## src/rtl/regfile_wb_arbiter.sv

```systemverilog
// Arbitrates two writeback requesters (A: ALU, B: load return) onto the register-file write port.
// Build option: define WB_ARB_RR_EN for round-robin between contending ports; default is fixed A-over-B priority.
module regfile_wb_arbiter #(
  parameter int unsigned DWIDTH = 32
) (
  input  logic              clk,
  input  logic              rst,
  input  logic              a_valid_i,
  input  logic [4:0]        a_rd_i,
  input  logic [DWIDTH-1:0] a_data_i,
  output logic              a_ready_o,
  input  logic              b_valid_i,
  input  logic [4:0]        b_rd_i,
  input  logic [DWIDTH-1:0] b_data_i,
  output logic              b_ready_o,
  output logic [4:0]        rd_o,
  output logic [DWIDTH-1:0] datawb_o,
  output logic              regwren_o,
  output logic              busy_o
);

  localparam int unsigned RW = 5;
  localparam int unsigned NP = 2;
  localparam int unsigned CW = 2;
  localparam int unsigned DEPTH = 2;

  logic [NP-1:0]     in_valid;
  logic [RW-1:0]     in_rd   [NP];
  logic [DWIDTH-1:0] in_data [NP];

  logic [RW-1:0]     mem_rd   [NP][DEPTH];
  logic [DWIDTH-1:0] mem_data [NP][DEPTH];
  logic              wptr [NP];
  logic              rptr [NP];
  logic [CW-1:0]     cnt  [NP];

  logic [NP-1:0]     full;
  logic [NP-1:0]     nonempty;
  logic [NP-1:0]     push;
  logic [NP-1:0]     pop;
  logic [RW-1:0]     head_rd   [NP];
  logic [DWIDTH-1:0] head_data [NP];
  logic              gnt_a;
  logic              gnt_b;
  logic [RW-1:0]     sel_rd;
  logic [DWIDTH-1:0] sel_data;

  // Port 0 is A, port 1 is B.
  always_comb begin
    in_valid   = {b_valid_i, a_valid_i};
    in_rd[0]   = a_rd_i;
    in_rd[1]   = b_rd_i;
    in_data[0] = a_data_i;
    in_data[1] = b_data_i;
  end

  // Ready depends only on registered occupancy, so a full FIFO refuses even while popping.
  always_comb begin
    full     = '0;
    nonempty = '0;
    push     = '0;
    for (int p = 0; p < NP; p++) begin
      full[p]      = (cnt[p] == CW'(DEPTH));
      nonempty[p]  = (cnt[p] != '0);
      push[p]      = in_valid[p] && !full[p];
      head_rd[p]   = mem_rd[p][rptr[p]];
      head_data[p] = mem_data[p][rptr[p]];
    end
  end

`ifdef WB_ARB_RR_EN
  // last_b set means B takes the next contended slot; reset 0 hands A the first one.
  logic last_b;

  always_ff @(posedge clk or negedge rst) begin
    if (!rst) begin
      last_b <= 1'b0;
    end else if (&nonempty) begin
      last_b <= !last_b;
    end
  end

  always_comb begin
    gnt_b = nonempty[1] && (!nonempty[0] || last_b);
    gnt_a = nonempty[0] && !gnt_b;
  end
`else
  always_comb begin
    gnt_a = nonempty[0];
    gnt_b = nonempty[1] && !nonempty[0];
  end
`endif

  always_comb begin
    pop      = {gnt_b, gnt_a};
    sel_rd   = gnt_b ? head_rd[1]   : head_rd[0];
    sel_data = gnt_b ? head_data[1] : head_data[0];
  end

  always_ff @(posedge clk or negedge rst) begin
    if (!rst) begin
      for (int p = 0; p < NP; p++) begin
        wptr[p] <= 1'b0;
        rptr[p] <= 1'b0;
        cnt[p]  <= '0;
      end
    end else begin
      for (int p = 0; p < NP; p++) begin
        if (push[p]) wptr[p] <= !wptr[p];
        if (pop[p])  rptr[p] <= !rptr[p];
        cnt[p] <= cnt[p] + CW'(push[p]) - CW'(pop[p]);
      end
    end
  end

  // Storage needs no reset: occupancy alone decides what is valid.
  always_ff @(posedge clk) begin
    for (int p = 0; p < NP; p++) begin
      if (push[p]) begin
        mem_rd[p][wptr[p]]   <= in_rd[p];
        mem_data[p][wptr[p]] <= in_data[p];
      end
    end
  end

  // rd==0 entries still load the bus but never assert the write enable.
  always_ff @(posedge clk or negedge rst) begin
    if (!rst) begin
      rd_o      <= '0;
      datawb_o  <= '0;
      regwren_o <= 1'b0;
    end else if (gnt_a || gnt_b) begin
      rd_o      <= sel_rd;
      datawb_o  <= sel_data;
      regwren_o <= (sel_rd != '0);
    end else begin
      regwren_o <= 1'b0;
    end
  end

  assign a_ready_o = !full[0];
  assign b_ready_o = !full[1];
  assign busy_o    = (|nonempty) || regwren_o;

endmodule

```

## config.mk

```make
export PLATFORM = asap7
export DESIGN_NAME = regfile_wb_arbiter
export DESIGN_NICKNAME = d
export VERILOG_FILES = /design/src/rtl/regfile_wb_arbiter.sv
export SDC_FILE = /design/constraint.sdc
export NUM_CORES = 1
export LEC_CHECK = 0
export BUFFER_PORTS_ARGS = -buffer_cell BUFx4_ASAP7_75t_R
export CAP_MARGIN = 10
export CORE_UTILIZATION = 49
export CORNER = BC
export CTS_BUF_LIST = BUFx8_ASAP7_75t_R
export DETAILED_ROUTE_END_ITERATION = 16
export PLACE_DENSITY = 0.72
export SYNTH_ARGS = -nofsm -noshare
export SYNTH_HDL_FRONTEND = slang
export SYNTH_SLANG_ARGS = --single-unit
```

## constraint.sdc

```tcl
# times in ps, capacitances in fF
create_clock -name clk -period 230 [get_ports clk]
set_input_delay 34.5 -clock clk [delete_from_list [all_inputs] [get_ports clk]]
set_output_delay 34.5 -clock clk [all_outputs]
set_load 5 [all_outputs]
```

==> reports/qor.txt, run 1 <==
result of the run: completed
Clock Sinks: 194
Die ar.: 320 sq um
CP required: 196 ps
synthesized instance count: 853
violation count after the first detailed-routing iteration: 248
net total in the final layout: 1109
setup TNS after final layout: 0 ps
Antenna diodes: 0
final cell utilization of the core: 58.0%
routed length on M2: 965 um
share of the cycle needed by the critical path after routing: 96.4%
fraction of final layout cells sized beyond drive strength 1: 32.9%
total half-perimeter wirelength after legalization and detailed placement: 1.59 mm
global-route usage over all layers: 8.77%
setup repair after global routing missed its margin: no
pin count of the biggest net entering global routing: 47
count of antenna-violating nets left after detailed routing: 0
M3 wire len: 1.09 mm
IO buf count: 118
worst-case clock buffer depth: 2
overall overflow remaining after global route: 0
1st-pass router iterations: 4
Worst Setup Start Kind: register
commonest non-fill, non-tap cell in the layout: AO21x1
largest fanout on the critical path: 17
crit path to: busy_o
signal arrival time at the worst endpoint: 187 ps
count of cells along the worst register-to-register path: 6
count of final setup violators: 0
share of the yosys chip area belonging to registers: 49.0%
slack of the worst reg-to-reg path: 12 ps
via count of the first global-routing pass: 7321
detailed-route DRC error count: 0
min cycle time layout: 222 ps
type of element capturing the critical path: primary output
floorplan row count: 58
total number of vias: 7899
die span in x: 17.9 um
clock tree from TritonCTS: built
leakage power total: 0.0798 uW
first-pass GRT wire length: 3.62 mm
dominant cell type by area after synthesis: DFFHQNx1
Root Buffer Master: BUFx8
Warnings, synthesis: 1
Layout fillers: 1316
depth of the CTS H-tree: 4
Total Wirelength: 2.33 mm
source of the critical timing path: cnt[0]
Fin Clk Skew: 5.19 ps
transition time at the pin with the least slew margin: 107 ps
Skew-Pair Late Insertion Delay: 51 ps
FF-to-FF Start: cnt[0]
distinct cell type count after synthesis: 30
RR Endpoint: datawb_o[15]
cell area after placement: 136 sq um
Area growth, synth to finish: 16.3%
grt M4 use: 2.61%
Non-Filler Cell Area, Final: 144 sq um
routed vias/inst: 6.81
VDD IR max: 0.0136 V
M2 demand-to-capacity share in global routing: 21.3%
Most Used Layer, Global Route: M2
I/O Pins: 119
final weighted congestion of routability-driven global placement: 0.536
Max Fclk: 4510 MHz
power density cells: 43800 nW/um^2
number of synthesized register bits: 194
max-capacitance violation count: 0
leading cell types in the layout, fill and taps excluded: AO21x1 (189), NOR2x1 (150), DFFHQNx1 (148)
Mean Syn Cell Area: 0.145 sq um
relative max-transition margin: 66.4%
total length of routed M4 wires: 205 um
overall die height: 17.9 um
core area: 248 sq um
count of final max-slew check failures: 0
category of the most critical setup path: reg2out
area of the mapped netlist: 124 sq um
CTS buffer count: 17
type of the tightest min-delay check: in2reg
area share of the leading cell type in the synthesized netlist: 34.9%
cells taking the most area after synthesis: DFFHQNx1 (35%), DFFASRHQNx1 (14%), AO21x1 (13%)
wire length per cell after detailed routing: 2.01 um
M3 track demand over resource in global routing: 16.8%
post-CTS clock slew at the launch and capture registers of the worst setup and hold paths: 19 ps
Initial Util: 49.9%
Final Hold Violating Endpoints: 0
==> where the power goes <==
group / switching (uW) / leakage, uW / internal (uW)
registers: 373 / 0.0284 / 2150
logic: 1350 / 0.0476 / 1530
clock network: 469 / 0.00376 / 422
total: 2190 / 0.0798 / 4090
==> kinds of logic (layout without fill, tap and decap cells) <==
family	count (synthesis)	in the layout	share of synthesized area, %
AOI/OAI and AO/OA	301	301	24.4
buffers and inverters	107	251	7.87
xor gates and xnor gates	5	5	0.649
DFF	194	194	49.0
and+or+nand+nor	245	247	18.0
other	1	46	0.0354
==> critical path, cell delays in order, from the launching register on <==
cell and delay [ps]:
DFFASRHQNx1 50, AND2x2 27, AND2x6 24, NAND2x1 11, BUFx4 23
==> registers in the layout, indices dropped and copies added, names as in the netlist <==
signal     cells
cnt            4
datawb_o      32
mem_data     128
mem_rd        20
rd_o           5
regwren_o      1
rptr           2
wptr           2
==> repair_timing <==
item,in CTS,in global routing
endpoints found under the hold margin,3,24
resized for setup,1,1
hold buffers,1,18
endpoints found under the setup margin,1,1
pin swaps,1,1
setup buffers,3,7
gates cloned,1,1
==> metrics by stage <==
stage                     hold slack (ps)  instances  setup slack (ps)  total power, uW
after floorplan                      17.6        898              44.5             4990
after global placement               37.9       1097              24.7             5400
after detailed placement             38.0       1097              21.7             5410
after CTS                            1.12       1134             0.383             6300
after global routing               0.0542       1160              2.84             6480
final                                1.39       1160              8.26             6290
==> routing by layer <==
metal,up-vias,part of all wire (%)
M6,0,0
M2,4270,41
M4,81,8.8
M3,392,47
M5,0,3.0
M7,-,0
M1,3156,-
==> worst min-delay path by stage <==
stage | start | endpoint | cells past startpoint
after floorplan | rst | cnt[0] | 0
after global placement | datawb_o[1] | datawb_o[1] | 1
after detailed placement | datawb_o[1] | datawb_o[1] | 1
after CTS | a_rd_i[4] | mem_rd[0][9] | 2
after global routing | a_data_i[8] | mem_data[0][8] | 2
final | b_data_i[10] | mem_data[0][106] | 2
==> Yosys cell counts (all sizes together) <==
| cell | instances |
|---|---|
| AND2 | 79 |
| AND3 | 3 |
| AND5 | 1 |
| AO21 | 219 |
| AO221 | 37 |
| AOI21 | 1 |
| AOI211 | 1 |
| BUF | 63 |
| DFFASRHQN | 46 |
| DFFHQN | 148 |
| INV | 44 |
| NAND2 | 10 |
| NOR2 | 151 |
| OA21 | 11 |
| OAI21 | 32 |
| OR2 | 1 |
| TIEHI | 1 |
| XNOR2 | 4 |
| XOR2 | 1 |
==> layout make-up <==
type	count	area, sq um	area share [%]
inverter	44	1.97	1.37
timing repair buffer	175	17.5	12.2
tie	46	2.01	1.40
multi-input combinational	553	53.5	37.3
tap	116	3.38	2.36
sequential	194	60.6	42.2
clock buffer	20	3.50	2.44
clock inverter	12	1.20	0.832
Power figures use the tool's default switching activity.
==> run 2: changes to the inputs <==
--- a/config.mk
+++ b/config.mk
@@ -11,7 +11,9 @@
 export CORNER = BC
 export CTS_BUF_LIST = BUFx8_ASAP7_75t_R
 export DETAILED_ROUTE_END_ITERATION = 16
+export GPL_TIMING_DRIVEN = 0
 export PLACE_DENSITY = 0.72
+export RECOVER_POWER = 25
 export SYNTH_ARGS = -nofsm -noshare
 export SYNTH_HDL_FRONTEND = slang
 export SYNTH_SLANG_ARGS = --single-unit
==> run 2 against run 1 <==
  * Fmax rose by 0.20%
  * Critical endpoint unchanged
  * Clock-buffer cell count fell by 2
  * Register-to-register slack improved by 9 ps
  * Highest routed layer unchanged
  * Largest power group unchanged
  * First-iteration DRC count fell by 37%
==> reports/qor.txt, run 2 (synthesized netlist as in run 1, its figures left out) <==
commonest non-fill, non-tap cell in the layout: AO21x1
via count of the first global-routing pass: 7588 (+3.6%)
share of the cycle needed by the critical path after routing: 96.2% (-0.19 points)
leakage power total: 0.0819 uW (+2.7%)
type of element capturing the critical path: primary output
power density cells: 43900 nW/um^2 (+0.26%)
min cycle time layout: 221 ps (-0.436 ps)
VDD IR max: 0.0130 V (-4.3%)
Final Hold Violating Endpoints: 0 (unchanged)
Area growth, synth to finish: 18.2%
IO buf count: 118 (unchanged)
Crit path buffers/inverters: 1 (unchanged)
I/O Pins: 119 (unchanged)
Clock Sinks: 194 (unchanged)
count of antenna-violating nets left after detailed routing: 0 (unchanged)
signal arrival time at the worst endpoint: 187 ps (about the same)
cell type group with the largest total delay on the critical path: flip-flops
first-pass GRT wire length: 3.87 mm (+7.0%)
Fin Clk Skew: 4.97 ps (-0.219 ps)
post-CTS clock slew at the launch and capture registers of the worst setup and hold paths: 19 ps (about the same)
setup repair after global routing missed its margin: no
worst hold slack: 1.92 ps (+0.532 ps)
final weighted congestion of routability-driven global placement: 0.554 (+3.5%)
routed vias/inst: 6.89 (+1.2%)
Layout fillers: 1313 (-0.23%)
largest fanout on the critical path: 6 (-11)
Antenna diodes: 0 (unchanged)
count of final setup violators: 0 (unchanged)
floorplan row count: 58 (unchanged)
Die ar.: 320 sq um (unchanged)
overall overflow remaining after global route: 0 (unchanged)
Root Buffer Master: BUFx8
relative max-transition margin: 46.6% (-20 points)
pin count of the biggest net entering global routing: 47 (unchanged)
Skew-Pair Late Insertion Delay: 51 ps (about the same)
worst-case clock buffer depth: 2 (unchanged)
depth of the CTS H-tree: 4 (unchanged)
transition time at the pin with the least slew margin: 171 ps (+63.5 ps)
global-route usage over all layers: 9.46% (+0.68 points)
leading cell types in the layout, fill and taps excluded: AO21x1 (189), NOR2x1 (150), DFFHQNx1 (148)
1st-pass router iterations: 4 (unchanged)
wire length per cell after detailed routing: 2.11 um (+4.8%)
overall die height: 17.9 um (unchanged)
worst stage delay on the critical path: 58 ps (+8 ps)
count of final max-slew check failures: 0 (unchanged)
fraction of final layout cells sized beyond drive strength 1: 33.1% (+0.26 points)
category of the most critical setup path: reg2out
die span in x: 17.9 um (unchanged)
Max Fclk: 4520 MHz (+0.20%)
slowest cell on the critical path: DFFASRHQNx1
cell breakdown of the critical path: AND2x2 > AND2x6 > NAND2x1 > BUFx4
Worst Setup Start Kind: register
clock tree from TritonCTS: built
Total Wirelength: 2.47 mm (+5.7%)
total half-perimeter wirelength after legalization and detailed placement: 1.76 mm (+10%)
total number of vias: 8060 (+2.0%)
max-capacitance violation count: 0 (unchanged)
setup TNS after final layout: 0 ps (unchanged)
violation count after the first detailed-routing iteration: 156 (-37%)
type of the tightest min-delay check: in2reg
number of flip-flops in the largest register: 128 (unchanged)
core area: 248 sq um (unchanged)
CP required: 196 ps (about the same)
result of the run: completed
Initial Util: 49.9% (unchanged)
net total in the final layout: 1119 (+0.90%)
detailed-route DRC error count: 0 (unchanged)
CTS buffer count: 17 (unchanged)
==> run 2: changes by cell type in the layout (fill, tap and decap cells not counted), sizes merged <==
| cell | delta |
|---|---|
| INV | +1 |
| CKINVDC | +1 |
| BUF | +10 |
| AND2 | -2 |
==> run 2: area by class of cell <==
cell class	instances	area (sq um)	area share, %
repair buffers	125	12.6	8.60
inverters	44	1.92	1.32
tie cells	46	2.01	1.38
flip-flops and latches	194	60.6	41.5
plain buffers	62	7.67	5.25
well taps	116	3.38	2.32
clock inverters	14	1.74	1.19
multi-input cells	551	53.0	36.3
clock buffers	18	3.15	2.16
==> run 2: path summary, 6_finish.rpt <==
check                                 start           end  slack [ps]  depth (start not counted)
worst max-delay path                 cnt[1]        busy_o           9                          4
worst max register to register       cnt[1]  datawb_o[20]          21                          6
worst min-delay path              a_rd_i[1]  mem_rd[0][1]           2                          2
worst min register to register  datawb_o[8]   datawb_o[8]          38                          1
max in group asynchronous               rst   datawb_o[0]         168                          2
min in group asynchronous               rst  datawb_o[17]          25                          2
==> run 2: timing repair <==
item	CTS	global route
pin swaps	1	0
cloned	0	0
resized for setup	1	0
endpoints found under the hold margin	3	1
setup buffers	3	2
setup endpoints to repair	1	1
hold buffers	1	1
==> run 2: per-layer routing <==
layer / wire length, um / GRT usage (%) / up-vias
M6: 0 / 0 / 0
M4: 215 / 2.31 / 76
M7: 0 / 0 / -
M3: 1170 / 18.5 / 429
M1: - / - / 3174
M5: 66 / 2.20 / 0
M2: 1020 / 23.2 / 4381
==> run 2: power breakdown <==
part           internal, uW  switching, uW  leakage (uW)  total (uW)
clock                   395            495       0.00375         890
sequential             2150            360        0.0284        2510
combinational          1610           1400        0.0497        3010
total                  4150           2260        0.0819        6410
==> run 2: worst reg2reg max path: cells and delay by family, from the launching register on <==
kind / cells / stage delay (ps)
and+or+nand+nor: 2 / 47
AOI/OAI and AO/OA: 2 / 38
DFF: 1 / 58
buffers and inverters: 2 / 51
==> run 2: per-stage QoR <==
stage | cell area (sq um) | worst slack, ps | utilization [%] | cells | total power, uW
after floorplan | 126 | 44.5 | - | 898 | 4990
after global placement | 141 | 21.6 | 56.9 | 1132 | 5550
after detailed placement | 141 | 20.9 | 56.9 | 1132 | 5570
after CTS | 146 | 1.67 | 59.0 | 1167 | 6430
after global routing | 146 | 3.29 | 59.0 | 1170 | 6610
final | 146 | 8.70 | 59.0 | 1170 | 6410
==> run 3: changes to the inputs <==
--- a/config.mk
+++ b/config.mk
@@ -7,12 +7,12 @@
 export LEC_CHECK = 0
 export BUFFER_PORTS_ARGS = -buffer_cell BUFx4_ASAP7_75t_R
 export CAP_MARGIN = 10
-export CORE_UTILIZATION = 49
+export CORE_UTILIZATION = 50
 export CORNER = BC
 export CTS_BUF_LIST = BUFx8_ASAP7_75t_R
 export DETAILED_ROUTE_END_ITERATION = 16
 export GPL_TIMING_DRIVEN = 0
-export PLACE_DENSITY = 0.72
+export PLACE_DENSITY = 0.73
 export RECOVER_POWER = 25
 export SYNTH_ARGS = -nofsm -noshare
 export SYNTH_HDL_FRONTEND = slang
==> run 3 against run 2 <==
  * Total power is 0.21% higher
  * Core utilization is 1.8 points higher
  * Clock skew is 0.097 ps lower
  * Via count hardly changed
  * Flip-flop and latch count stayed put
  * Sequential power hardly changed
==> reports/qor.txt, run 3 (synthesized netlist as in run 1, its figures left out) <==
CP required: 196 ps (about the same)
via count of the first global-routing pass: 7576 (-0.16%)
source of the critical timing path: cnt[2]
pre-CTS setup slack: 21.7 ps (+0.870 ps)
clock tree from TritonCTS: built
VDD IR max: 0.0135 V (+3.8%)
depth of the CTS H-tree: 4 (unchanged)
Non-Filler Cell Area, Final: 146 sq um (+0.18%)
total length of routed M4 wires: 209 um (-2.8%)
setup TNS after final layout: 0 ps (unchanged)
Area growth, synth to finish: 18.4%
relative max-transition margin: 46.0% (-0.55 points)
power after layout: 6420 uW (+0.21%)
routed length on M2: 1.05 mm (+2.8%)
detailed-route DRC error count: 0 (unchanged)
category of the most critical setup path: reg2out
number of flip-flops in the largest register: 128 (unchanged)
leading cell types in the layout, fill and taps excluded: AO21x1 (189), NOR2x1 (150), DFFHQNx1 (148)
Antenna diodes: 0 (unchanged)
die span in x: 17.7 um (-0.89%)
power density cells: 43900 nW/um^2 (about the same)
violation count after the first detailed-routing iteration: 149 (-4.5%)
Worst Setup Start Kind: register
result of the run: completed
CTS buffer count: 17 (unchanged)
count of final max-slew check failures: 0 (unchanged)
signal arrival time at the worst endpoint: 184 ps (-3 ps)
crit path to: busy_o
first-pass GRT wire length: 3.88 mm (+0.23%)
worst-case clock buffer depth: 2 (unchanged)
fraction of power consumed by sequential logic: 39.1% (about the same)
slack of the worst reg-to-reg path: 21 ps (about the same)
overall overflow remaining after global route: 0 (unchanged)
fraction of final layout cells sized beyond drive strength 1: 33.3% (+0.22 points)
routed vias/inst: 6.90 (about the same)
Max Fclk: 4580 MHz (+1.3%)
post-CTS clock slew at the launch and capture registers of the worst setup and hold paths: 18 ps (about the same)
Skew-Pair Late Insertion Delay: 51 ps (about the same)
Fin Clk Skew: 4.87 ps (-0.0971 ps)
share of the cycle needed by the critical path after routing: 95.0% (-1.2 points)
cell area after placement: 141 sq um (about the same)
Clock Sinks: 194 (unchanged)
number of standard cells in the layout, taps in and fillers out: 1170 (unchanged)
grt M4 use: 2.65% (+0.33 points)
net total in the final layout: 1121 (+0.18%)
Total Wirelength: 2.49 mm (+0.89%)
wire length per cell after detailed routing: 2.13 um (+0.89%)
fraction of power consumed by the clock network: 14.0% (about the same)
min cycle time layout: 219 ps (-2.75 ps)
M3 track demand over resource in global routing: 18.5% (-0.070 points)
post-layout worst setup margin: 11.5 ps (+2.75 ps)
leakage power total: 0.0820 uW (about the same)
pin count of the biggest net entering global routing: 47 (unchanged)
RR Endpoint: datawb_o[4]
Gate power share: 46.9% (about the same)
max-capacitance violation count: 0 (unchanged)
count of cells along the worst register-to-register path: 7 (+1)
total half-perimeter wirelength after legalization and detailed placement: 1.76 mm (+0.19%)
post_cts resized: 0 (-1)
I/O Pins: 119 (unchanged)
IO buf count: 118 (unchanged)
largest fanout on the critical path: 10 (+4)
M2 demand-to-capacity share in global routing: 23.8% (+0.59 points)
global-route usage over all layers: 9.64% (+0.19 points)
Most Used Layer, Global Route: M2
transition time at the pin with the least slew margin: 173 ps (+1.77 ps)
total number of vias: 8068 (+0.099%)
Initial Util: 51.3% (+1.4 points)
switching share of power: 35.5% (+0.33 points)
floorplan row count: 57 (-1.7%)
Die ar.: 314 sq um (-1.8%)
core area: 241 sq um (-2.7%)
count of antenna-violating nets left after detailed routing: 0 (unchanged)
final weighted congestion of routability-driven global placement: 0.555 (+0.16%)
cell internal pwr: 4140 uW (-0.30%)
type of element capturing the critical path: primary output
FF-to-FF Start: cnt[2]
count of final setup violators: 0 (unchanged)
Final Hold Violating Endpoints: 0 (unchanged)
Root Buffer Master: BUFx8
number of placed cells counting well taps: 1130 (-0.18%)
overall die height: 17.7 um (-0.89%)
switching power: 2280 uW (+1.1%)
setup repair after global routing missed its margin: no
M3 wire len: 1.17 mm (-0.17%)
commonest non-fill, non-tap cell in the layout: AO21x1
1st-pass router iterations: 4 (unchanged)
type of the tightest min-delay check: in2reg
[run 3: final cells by class]
| type | instances | area [sq um] |
|---|---|---|
| Fill cell | 1244 | 94.7 |
| Sequential cell | 194 | 60.6 |
| Multi-Input combinational cell | 551 | 53.0 |
| Timing Repair Buffer | 127 | 12.7 |
| Buffer | 62 | 7.65 |
| Tap cell | 114 | 3.32 |
| Clock buffer | 17 | 2.97 |
| Clock inverter | 15 | 2.16 |
| Tie cell | 46 | 2.01 |
| Inverter | 44 | 1.92 |
[run 3: worst min path at each step]
stage	from	endpoint	slack, ps	cells past startpoint
5_1_grt	a_data_i[22]	mem_data[0][22]	0.04	2
4_1_cts	a_valid_i	cnt[2]	0.2	2
3_3_place_gp	datawb_o[22]	datawb_o[22]	38	1
3_5_place_dp	datawb_o[23]	datawb_o[23]	38	1
6_report	a_rd_i[2]	mem_rd[0][2]	1	2
2_1_floorplan	rst	cnt[0]	18	0
[run 3: stage by stage]
step	utilization [%]	hold WS, ps
3_5_place_dp	58.5	38.2
4_1_cts	60.7	0.199
6_report	60.7	1.07
2_1_floorplan	-	17.6
3_3_place_gp	58.5	37.8
5_1_grt	60.7	0.0382
[run 3: timing repair]
item,CTS,global route
setup buffers,3,0
endpoints found under the setup margin,1,0
endpoints found under the hold margin,4,5
hold buffers,1,5
[run 3: per-layer routing]
metal | vias to the layer above | share of wire [%]
M2 | 4378 | 42
M3 | 436 | 47
M7 | - | 0
M1 | 3178 | -
M5 | 0 | 2.7
M6 | 0 | 0
M4 | 76 | 8.4
[run 3: power groups by stage]
stage,clock (uW),combinational [uW],sequential [uW]
2_1_floorplan,0,2480,2510
3_3_place_gp,0,3000,2550
3_5_place_dp,0,3010,2550
4_1_cts,908,3020,2510
5_1_grt,942,3140,2540
6_report,901,3010,2510
[run 3: worst max-delay path, stage by stage, from the launching register on]
cell	delay, ps
DFFASRHQNx1	46
AND2x4	22
BUFx6f	17
AND2x4	17
NAND2x1	7
BUFx4	22
